File: src/rtl/vector_point_reader.sv
// vector_point_reader: walks the point RAM on go and drives the X/Y DACs, ending each frame with a halt pulse.
// Ports: clk, rst (async, active-low), go; addr/data_in RAM read port (one-cycle latency);
// halt/busy frame handshake; x_ch/y_ch DAC coordinates; blank beam-off.
// Build option VECTOR_SLEW_EN: draw points step one unit per cycle per axis; undefined, they jump.
module vector_point_reader #(
  parameter int ADDRESSWIDTH = 16,
  parameter int DATAWIDTH = 18,
  parameter int OUT_WIDTH = 8,
  parameter int DEPTH = 1000,
  parameter int DWELL_CYCLES = 4,
  parameter int CEASE_CYCLES = 16
) (
  input  logic clk,
  input  logic rst,
  input  logic go,
  output logic [ADDRESSWIDTH-1:0] addr,
  input  logic [DATAWIDTH-1:0] data_in,
  output logic halt,
  output logic busy,
  output logic [OUT_WIDTH-1:0] x_ch,
  output logic [OUT_WIDTH-1:0] y_ch,
  output logic blank
);
  localparam int CW = $clog2((DWELL_CYCLES > CEASE_CYCLES ? DWELL_CYCLES : CEASE_CYCLES) + 1);
  typedef enum logic [2:0] {
    IDLE,
    FETCH,
    LOAD,
`ifdef VECTOR_SLEW_EN
    SLEW,
`endif
    DWELL,
    CEASE,
    DONE
  } state_t;
  state_t state, next_state;
  logic [CW-1:0] cnt, cnt_nx;
  logic [ADDRESSWIDTH-1:0] addr_nx;
  logic [OUT_WIDTH-1:0] x_nx, y_nx, w_x, w_y;
  logic w_eof, w_move, at_last, last_pt, last_pt_nx, blank_nx, show;
  assign w_eof = data_in[DATAWIDTH-1];
  assign w_move = data_in[DATAWIDTH-2];
  assign w_x = data_in[2*OUT_WIDTH-1:OUT_WIDTH];
  assign w_y = data_in[OUT_WIDTH-1:0];
  assign at_last = addr == ADDRESSWIDTH'(DEPTH - 1);
`ifdef VECTOR_SLEW_EN
  logic [OUT_WIDTH-1:0] tx, ty, x_step, y_step;
  // magnitude compare so the step never wraps around the coordinate range
  assign x_step = x_ch < tx ? x_ch + 1'b1 : x_ch > tx ? x_ch - 1'b1 : x_ch;
  assign y_step = y_ch < ty ? y_ch + 1'b1 : y_ch > ty ? y_ch - 1'b1 : y_ch;
  assign show = state == LOAD && !w_eof && w_move;
`else
  assign show = state == LOAD && !w_eof;
`endif
  always_ff @(posedge clk or negedge rst) begin
    if (!rst) state <= IDLE;
    else state <= next_state;
  end
  always_comb begin
    next_state = state;
    case (state)
      IDLE:  next_state = go ? FETCH : IDLE;
      FETCH: next_state = LOAD;
`ifdef VECTOR_SLEW_EN
      LOAD:  next_state = w_eof ? CEASE : w_move ? DWELL : SLEW;
      // compare the stepped position so the arrival cycle itself is the last slew cycle
      SLEW:  next_state = (x_step == tx && y_step == ty) ? DWELL : SLEW;
`else
      LOAD:  next_state = w_eof ? CEASE : DWELL;
`endif
      // last_pt forces end-of-frame after the final RAM word instead of wrapping
      DWELL: next_state = cnt == CW'(DWELL_CYCLES - 1) ? (last_pt ? CEASE : FETCH) : DWELL;
      CEASE: next_state = cnt == CW'(CEASE_CYCLES - 1) ? DONE : CEASE;
      DONE:  next_state = IDLE;
      default: next_state = IDLE;
    endcase
  end
  always_comb begin
    addr_nx = next_state == IDLE ? '0 : (state == LOAD && !w_eof && !at_last) ? addr + 1'b1 : addr;
    last_pt_nx = state == LOAD ? at_last : last_pt;
    cnt_nx = (next_state == state && (state == DWELL || state == CEASE)) ? cnt + 1'b1 : '0;
    blank_nx = (next_state == IDLE || next_state == CEASE || next_state == DONE) ? 1'b1 : state == LOAD ? w_move : blank;
`ifdef VECTOR_SLEW_EN
    x_nx = show ? w_x : state == SLEW ? x_step : x_ch;
    y_nx = show ? w_y : state == SLEW ? y_step : y_ch;
`else
    x_nx = show ? w_x : x_ch;
    y_nx = show ? w_y : y_ch;
`endif
  end
  always_ff @(posedge clk or negedge rst) begin
    if (!rst) begin
      addr <= '0;
      x_ch <= '0;
      y_ch <= '0;
      blank <= 1'b1;
      halt <= 1'b0;
      busy <= 1'b0;
      cnt <= '0;
      last_pt <= 1'b0;
`ifdef VECTOR_SLEW_EN
      tx <= '0;
      ty <= '0;
`endif
    end else begin
      addr <= addr_nx;
      x_ch <= x_nx;
      y_ch <= y_nx;
      blank <= blank_nx;
      halt <= next_state == DONE;
      busy <= next_state != IDLE;
      cnt <= cnt_nx;
      last_pt <= last_pt_nx;
`ifdef VECTOR_SLEW_EN
      if (state == LOAD) begin
        tx <= w_x;
        ty <= w_y;
      end
`endif
    end
  end
endmodule

File: config.mk
export PLATFORM = asap7
export DESIGN_NAME = vector_point_reader
export DESIGN_NICKNAME = d
export VERILOG_FILES = /design/src/rtl/vector_point_reader.sv
export SDC_FILE = /design/constraint.sdc
export NUM_CORES = 1
export LEC_CHECK = 0
export ABC_AREA = 1
export BUFFER_PORTS_ARGS = -buffer_cell BUFx2_ASAP7_75t_R
export CORE_MARGIN = 1
export CORE_UTILIZATION = 51
export CORNER = TC
export CTS_CLUSTER_DIAMETER = 8
export DETAILED_ROUTE_END_ITERATION = 10
export GPL_ROUTABILITY_DRIVEN = 0
export MAX_ROUTING_LAYER = M5
export PLACE_DENSITY_LB_ADDON = 0.1
export SLEW_MARGIN = 40
export SYNTH_ARGS = -nofsm -noshare
export SYNTH_HDL_FRONTEND = slang
export SYNTH_SLANG_ARGS = --single-unit
File: constraint.sdc
# times in ps, capacitances in fF
create_clock -name clk -period 300 [get_ports clk]
set_input_delay 30 -clock clk [delete_from_list [all_inputs] [get_ports clk]]
set_output_delay 30 -clock clk [all_outputs]
set_load 10 [all_outputs]
# Word level (Yosys, flattened, before mapping)
# Index checks and enable logic that the tools add are counted.
word_totals:
  register_bits: 44
  inputBits: 21
  out_inout_bits: 35
  word_cells: 45
classes:
  n_addsub: 2
  n_eq_ne: 10
  muxes: 11
  reduce_logical: 13
op_table:
  columns: ["cell", "n"]
  rows:
  - ["two-way mux 16 bit", 2]
  - ["adder 16 x 1 -> 16 bit (second input constant)", 1]
  - ["== test 16 x 10 -> 1 bit (second input constant)", 1]
  - ["case mux 3 bit (5 select lines)", 1]
  - ["== test 3 bit (second input constant)", 3]
  - ["two-way mux 3 bit", 3]
  - ["== test 3 x 2 -> 1 bit (second input constant)", 2]
  - ["zero test 3 bit", 2]
  - ["adder 5 x 1 -> 5 bit (second input constant)", 1]
  - ["== test 5 x 2 -> 1 bit (second input constant)", 1]
  - ["== test 5 x 4 -> 1 bit (second input constant)", 1]
  - ["two-way mux 5 bit", 1]
  - ["two-way mux 1 bit", 4]
  - ["nonzero test 2 bit", 2]
  - ["== test 3 x 1 -> 1 bit (second input constant)", 1]
  - ["== test 3 bit", 1]
  - ["logical AND 1 bit", 3]
  - ["logical OR 1 bit", 3]
  - ["nonzero test 3 bit", 1]
  - ["zero test 1 bit", 2]

# Depth between registers and ports, before layout
# Gate-level depths: netlist of run 1.
logic_depth:
  depth_word: 7
  mapped_depth: 10
  depth_no_buf: 9

# Least setup slack after synthesis of run 1
# Ideal clock, no wire load.
synth_path:
  path_kind: "register to register"
  start: "reg addr[3]"
  end: "reg addr[5]"
  setup_time_ps: 23.6
  arrival_time_ps: 304.5
  required_ps: 276.4
  path_slack_ps: -28.1
  path_stages_with_launch: 8
  path_buffers: 1
  period_less_slack_ps: 328.1
  path_cell_list: "DFFASRHQNx1 > INVx1 > NOR3x1 > AOI21x1 > BUFx3 > AND3x1 > NOR2x1 > NOR2x1"
synth_via:
  elab_chain_len: 4
  elab_cells_between_ends: 7
  classes_between: "1 x add/sub; 1 x eq/ne; 2 x mux; 3 x reduce/logical"
synth_lines:
  columns: ["element", "line", "text"]
  rows:
  - ["start: declaration", "16", "output logic [ADDRESSWIDTH-1:0] addr,"]
  - ["start signal: assignment", "106", "addr <= addr_nx;"]
  - ["parallel branches: the longest is 4 deep, another holds adder 16 x 1 -> 16 bit", null, null]
# Parallel ways; which one is timed is not known. The select of a mux whose other input is x is not followed.
# A chain may end at the register's enable or synchronous reset.

# Worst setup path after layout of run 1
layout_path:
  start: "reg state[0]"
  end: "reg addr[0]"
layout_via:
  elab_chain_len: 4
  elab_cells_between_ends: 11
  classes_between: "4 x eq/ne; 2 x mux; 5 x reduce/logical"
layout_lines:
  columns: ["element", "line", "text"]
  rows:
  - ["start: declaration", "36", "state_t state, next_state;"]
  - ["start signal: assignment", "57", "else state <= next_state;"]
  - ["== test 3 bit (tied with other cells)", "61", "case (state)"]
  - ["case mux 3 bit (5 select lines) / logical AND 1 bit (equally long branches)", "61, 79", null]
  - ["zero test 3 bit / logical AND 1 bit (equally long branches)", "79", "addr_nx = next_state == IDLE ? '0 : (state == LOAD && !w_eof && !at_last) ? addr + 1'b1 : addr;"]
  - ["two-way mux 16 bit / nonzero test 2 bit (equally long branches)", null, null]
# Parallel ways exist; a longest one is shown, timed or not.

==> results of run 1 <==
timing repair:
action	CTS	global route
hold buffers	26	7
gates resized for setup	0	4
setup buffers	0	7
hold endpoints to repair	25	7
endpoints found under the setup margin	0	9
worst max path at each step:
stage / start / end / slack, ps / depth (start not counted)
final: state[0] / addr[0] / 6 / 7
after detailed placement: state[0] / addr[11] / 12 / 8
after global placement: addr[7] / addr[11] / 15 / 8
after CTS: state[0] / addr[11] / 3 / 8
after global routing: state[0] / addr[0] / -2 / 7
after floorplan: addr[5] / addr[9] / 2 / 8
Yosys cell counts (all sizes together), types with 2 or more instances:
| cell | n | area [um^2] |
|---|---|---|
| XNOR2 | 2 | 0.321 |
| NAND2 | 27 | 2.36 |
| DFFASRHQN | 44 | 16.7 |
| NOR3 | 7 | 1.25 |
| OAI21 | 5 | 0.583 |
| OA21 | 3 | 0.306 |
| INV | 47 | 2.13 |
| AND3 | 6 | 0.642 |
| BUF | 8 | 0.875 |
| AND2 | 6 | 0.525 |
| NOR2 | 65 | 6.33 |
| XOR2 | 12 | 1.92 |
| NAND3 | 3 | 0.612 |
| AOI21 | 8 | 0.933 |
| AO21 | 24 | 2.10 |
power by group through the flow:
| stage | combinational [mW] | sequential (mW) | clock, mW |
|---|---|---|---|
| 6_report | 0.523 | 0.250 | 0.0912 |
| 5_1_grt | 0.541 | 0.253 | 0.0975 |
| 4_1_cts | 0.506 | 0.250 | 0.0930 |
| 3_5_place_dp | 0.499 | 0.254 | 0 |
| 3_3_place_gp | 0.496 | 0.254 | 0 |
| 2_1_floorplan | 0.433 | 0.252 | 0 |
logic make-up after synthesis:
group | count (synthesis) | synth area share, %
xor+xnor | 14 | 5.96
other cells | 1 | 0.116
buf+inv | 55 | 7.97
flops | 44 | 44.2
simple gates | 115 | 31.3
compound gates | 40 | 10.4
sequential cells by signal, summed over array words and instances (netlist names), 3 cells and up:
name,count
state,3
addr,16
cnt,5
y_ch,8
x_ch,8
critical path, delay by kind of cell, from the launching register on:
family	cells	cell delay, ps
buf+inv	2	63
compound gates	1	30
flops	1	90
simple gates	4	86
routing by layer:
metal / global-route usage [%] / vias up
M4: 2.76 / 36
M6: - / 0
M1: - / 1059
M7: - / -
M2: 16.2 / 1383
M5: 2.64 / 0
M3: 15.1 / 127
cell type report:
type / count / area, um^2
Tap cell: 62 / 1.81
Tie cell: 44 / 1.92
Sequential cell: 44 / 16.7
Clock buffer: 6 / 0.539
Multi-Input combinational cell: 169 / 18.2
Clock inverter: 2 / 0.175
Inverter: 47 / 2.19
Fill cell: 433 / 21.8
Timing Repair Buffer: 107 / 8.18
stage by stage:
stage                     cells  TNS (ps)  hold WS [ps]  instance area [um^2]
after floorplan             312         0          3.33                  39.7
after global placement      432         0          33.3                  45.7
after detailed placement    432         0          33.8                  45.7
after CTS                   466         0         0.222                  48.3
after global routing        481     -2.61         0.226                  49.6
final                       481         0          3.45                  49.6
==> results.json, run 1 <==
{
  "slowest_delay_ps": 90,
  "clk_latency_ps": 56,
  "hold_depth": 3,
  "power_leakage_nw": 36.2,
  "grt_pass1_vias": 2511,
  "cts_buffer_depth": 2,
  "netlist_area_um2": 37.7,
  "yosys_warnings": 1,
  "detailedPlace.worstSlack_ps": 12.2,
  "r2r_start": "state[0]",
  "relSlewSlack_pct": 61.2,
  "initial_core_util_pct": 52.8,
  "via_per_inst": 5.42,
  "routed.top_layer": "M5",
  "status": "completed",
  "route.vias.total": 2605,
  "synthDistinctLibCells": 25,
  "min_to": "y_ch[6]",
  "cp-start-kind": "flip-flop",
  "fin_skew_ps": 5.80,
  "grt-ovfl-total": 0,
  "power_frac_clock_pct": 10.6,
  "p_int_mw": 0.411,
  "p_total_mw": 0.864,
  "power_frac_comb_pct": 60.5,
  "yosys_register_bits": 44,
  "cts_tree": "done",
  "m3_length_um": 334,
  "hp-start": "data_in[6]",
  "drt-initial-drc-count": 84,
  "setup_violations": 0,
  "grt_use_total_pct": 9.76,
  "die_x_um": 10.6,
  "power.density_nw_per_um2": 17400,
  "path_max_fanout": 12,
  "clk_pin_slew_ps": 43,
  "max_freq_ghz": 3.40,
  "min_path_type": "in -> reg",
  "ioPinCount": 56,
  "synthCells": 269,
  "crit_required_ps": 338,
  "r2r-end": "addr[0]",
  "final_cell_mix": "BUFx2, NOR2x1, DFFASRHQNx1, TIEHIx1, INVx1",
  "timing.final.ws_setup_ps": 6.30,
  "fin_util_pct": 69.5,
  "layout_commonest_cell": "BUFx2",
  "maxCapViolations": 0,
  "switching_power_mw": 0.453,
  "async_flop_share_pct": 100,
  "fin_crit_sh_pct": 97.9,
  "r2r_slack_ps": 6,
  "wirelength_m2_um": 247,
  "path_class": "reg -> reg",
  "drive_above_1_share_pct": 38.9,
  "grt_pass1_wl_um": 1080,
  "htreeDepth": 2,
  "cts_buffers": 5,
  "dp_hpwl_um": 484,
  "crit_slowest_cell": "DFFASRHQNx1",
  "die_area_um2": 112,
  "slew_violations": 0,
  "crit_chain": "BUFx3 > OR3x1 > NAND2x1 > AO21x1 > NOR3x2 > BUFx6f > NOR2x1",
  "finalWirelength_um": 659,
  "diodes": 0,
  "layout_min_cycle_time_ps": 294,
  "syn_avg_cell_area_um2": 0.140,
  "fin_nets": 439,
  "drtPass1Iterations": 2,
  "drc": 0,
  "cts_sinks": 44,
  "routedWlPerCell_um": 1.37,
  "worst_pin_slew_ps": 124,
  "core-area_um2": 71.4,
  "ys.flop_type": "DFFASRHQNx1",
  "worstPathArrival_ps": 332,
  "ant_nets": 0,
  "grt_max_degree": 36,
  "rows": 31,
  "swShare_pct": 52.5,
  "ys_seq_area_share_pct": 44.2,
  "wl_m4_um": 49,
  "end_kind": "flip-flop",
  "finalHoldViolations": 0,
  "io_buffers": 55,
  "ff2ff_path_depth": 7,
  "cts-root-buf": "BUFx2",
  "ir_drop_mv": 4.67,
  "area_growth_pct": 31.7,
  "pwr-share-seq_pct": 28.9,
  "dieHeight_um": 10.6
}
Note: power is estimated with default switching activity, not from simulation.
==> run 2, diff against run 1 <==
CORE_UTILIZATION = 59   (was 51)
SKIP_CTS_REPAIR_TIMING = 1   (was not set)
clock period = 340 ps   (was 300 ps; I/O delays follow)
==> results.json, run 2 (synthesis gave the netlist of run 1 again) <==
{
  "swShare_pct": 53.3,
  "worst_pin_slew_ps": 137,
  "power_frac_clock_pct": 10.9,
  "diodes": 0,
  "core-area_um2": 62.2,
  "wl_m4_um": 39,
  "finalWirelength_um": 645,
  "ir_drop_mv": 4.19,
  "routed.top_layer": "M5",
  "stdcell_area_um2": 46.9,
  "dp_hpwl_um": 498,
  "grt_max_degree": 33,
  "die_area_um2": 99.9,
  "ff2ff_path_depth": 7,
  "grt_pass1_vias": 2376,
  "grt_pass1_wl_um": 1070,
  "placed_area_um2": 45.0,
  "regMostFlops": "addr",
  "worstPathArrival_ps": 360,
  "maxCapViolations": 0,
  "p_int_mw": 0.345,
  "path_max_fanout": 9,
  "cts_tree": "done",
  "setup_violations": 0,
  "layout_min_cycle_time_ps": 320,
  "power.density_nw_per_um2": 15700,
  "reg_top3": "addr: 16 flops, x_ch: 8 flops, y_ch: 8 flops",
  "dieHeight_um": 9.99,
  "detailedPlace.worstSlack_ps": 28.3,
  "fin_nets": 410,
  "htreeDepth": 2,
  "pwr-share-seq_pct": 30.2,
  "die_x_um": 9.99,
  "cts_buffers": 5,
  "via_per_inst": 5.57,
  "layout_commonest_cell": "BUFx2",
  "fin_crit_sh_pct": 94.1,
  "final_cells": 448,
  "crit_required_ps": 380,
  "switching_power_mw": 0.393,
  "path_class": "reg -> reg",
  "crit_path_start": "state[2]",
  "power_leakage_nw": 32.4,
  "rsz0062_at_grt": "false",
  "slew_violations": 0,
  "m3_length_um": 325,
  "drtPass1Iterations": 3,
  "largest_reg_flops": 16,
  "cts-root-buf": "BUFx2",
  "initial_core_util_pct": 60.7,
  "dpl.cell_count": 423,
  "max_freq_ghz": 3.13,
  "end_kind": "flip-flop",
  "status": "completed",
  "ioPinCount": 56,
  "p_total_mw": 0.738,
  "r2r_start": "state[2]",
  "final_cell_mix": "BUFx2, NOR2x1, DFFASRHQNx1, TIEHIx1, INVx1",
  "clk_latency_ps": 56,
  "cts_buffer_depth": 2,
  "rows": 29,
  "relSlewSlack_pct": 57.3,
  "drc": 0,
  "routedWlPerCell_um": 1.44,
  "grt-ovfl-total": 0,
  "wirelength_m2_um": 236,
  "fin_skew_ps": 6.03,
  "route.vias.total": 2496,
  "drt-initial-drc-count": 63,
  "power_frac_comb_pct": 58.9,
  "io_buffers": 55,
  "finalHoldViolations": 0,
  "tns_ps": 0,
  "cts_sinks": 44,
  "hp-start": "data_in[9]",
  "min_path_type": "in -> reg",
  "drive_above_1_share_pct": 32.8,
  "ant_nets": 0,
  "area_growth_pct": 24.5,
  "grt_use_total_pct": 10.7,
  "timing.final.ws_setup_ps": 20.1,
  "clk_pin_slew_ps": 43,
  "hold_depth": 3,
  "cp-start-kind": "flip-flop"
}
run 2: cell types whose count changed in the layout (fill, tap and decap cells not counted), sizes merged:
cell  change
BUF      -29
run 2: area by class of cell:
class,instances,area (um^2)
clock buffer,6,0.539
sequential,44,16.7
inverter,47,2.13
clock inverter,2,0.175
timing repair buffer,78,5.83
tie,44,1.92
tap,58,1.69
multi-input combinational,169,18.0
fill,327,15.2
run 2: path summary, 6_finish.rpt:
path	slack (ps)	endpoint
setup / recovery	20	addr[5]
hold / removal	6	x_ch[1]
setup reg to reg	20	addr[5]
hold reg to reg	75	x_ch[6]
max in group asynchronous	236	addr[12]
min in group asynchronous	8	y_ch[2]
run 2: critical path: stages, from the launching register on:
cell and delay [ps]:
DFFASRHQNx1 92, INVx1 31, AND3x1 33, AO21x1 18, AO21x1 33, NOR3x2 42
BUFx6f 37, NOR2x1 14
run 2: per-layer routing:
metal  vias up  GRT usage [%]
M2        1326           18.0
M1        1002              -
M6           0              -
M7           -              -
M5           0           3.47
M4          43           2.18
M3         125           16.4
run 2: through the flow:
stage               utilization (%)  hold WS, ps
floorplan                         -         7.33
global placement               72.4         58.5
detailed placement             72.4         58.9
CTS                            73.5        -11.7
global route                   75.5         2.76
finish                         75.5         5.77
run 2: power groups by stage:
stage	Combinational (mW)	Clock, mW	Sequential, mW
3_5_place_dp	0.432	0	0.228
6_report	0.434	0.0804	0.223
5_1_grt	0.450	0.0849	0.226
4_1_cts	0.433	0.0807	0.223
2_1_floorplan	0.382	0	0.223
3_3_place_gp	0.429	0	0.227
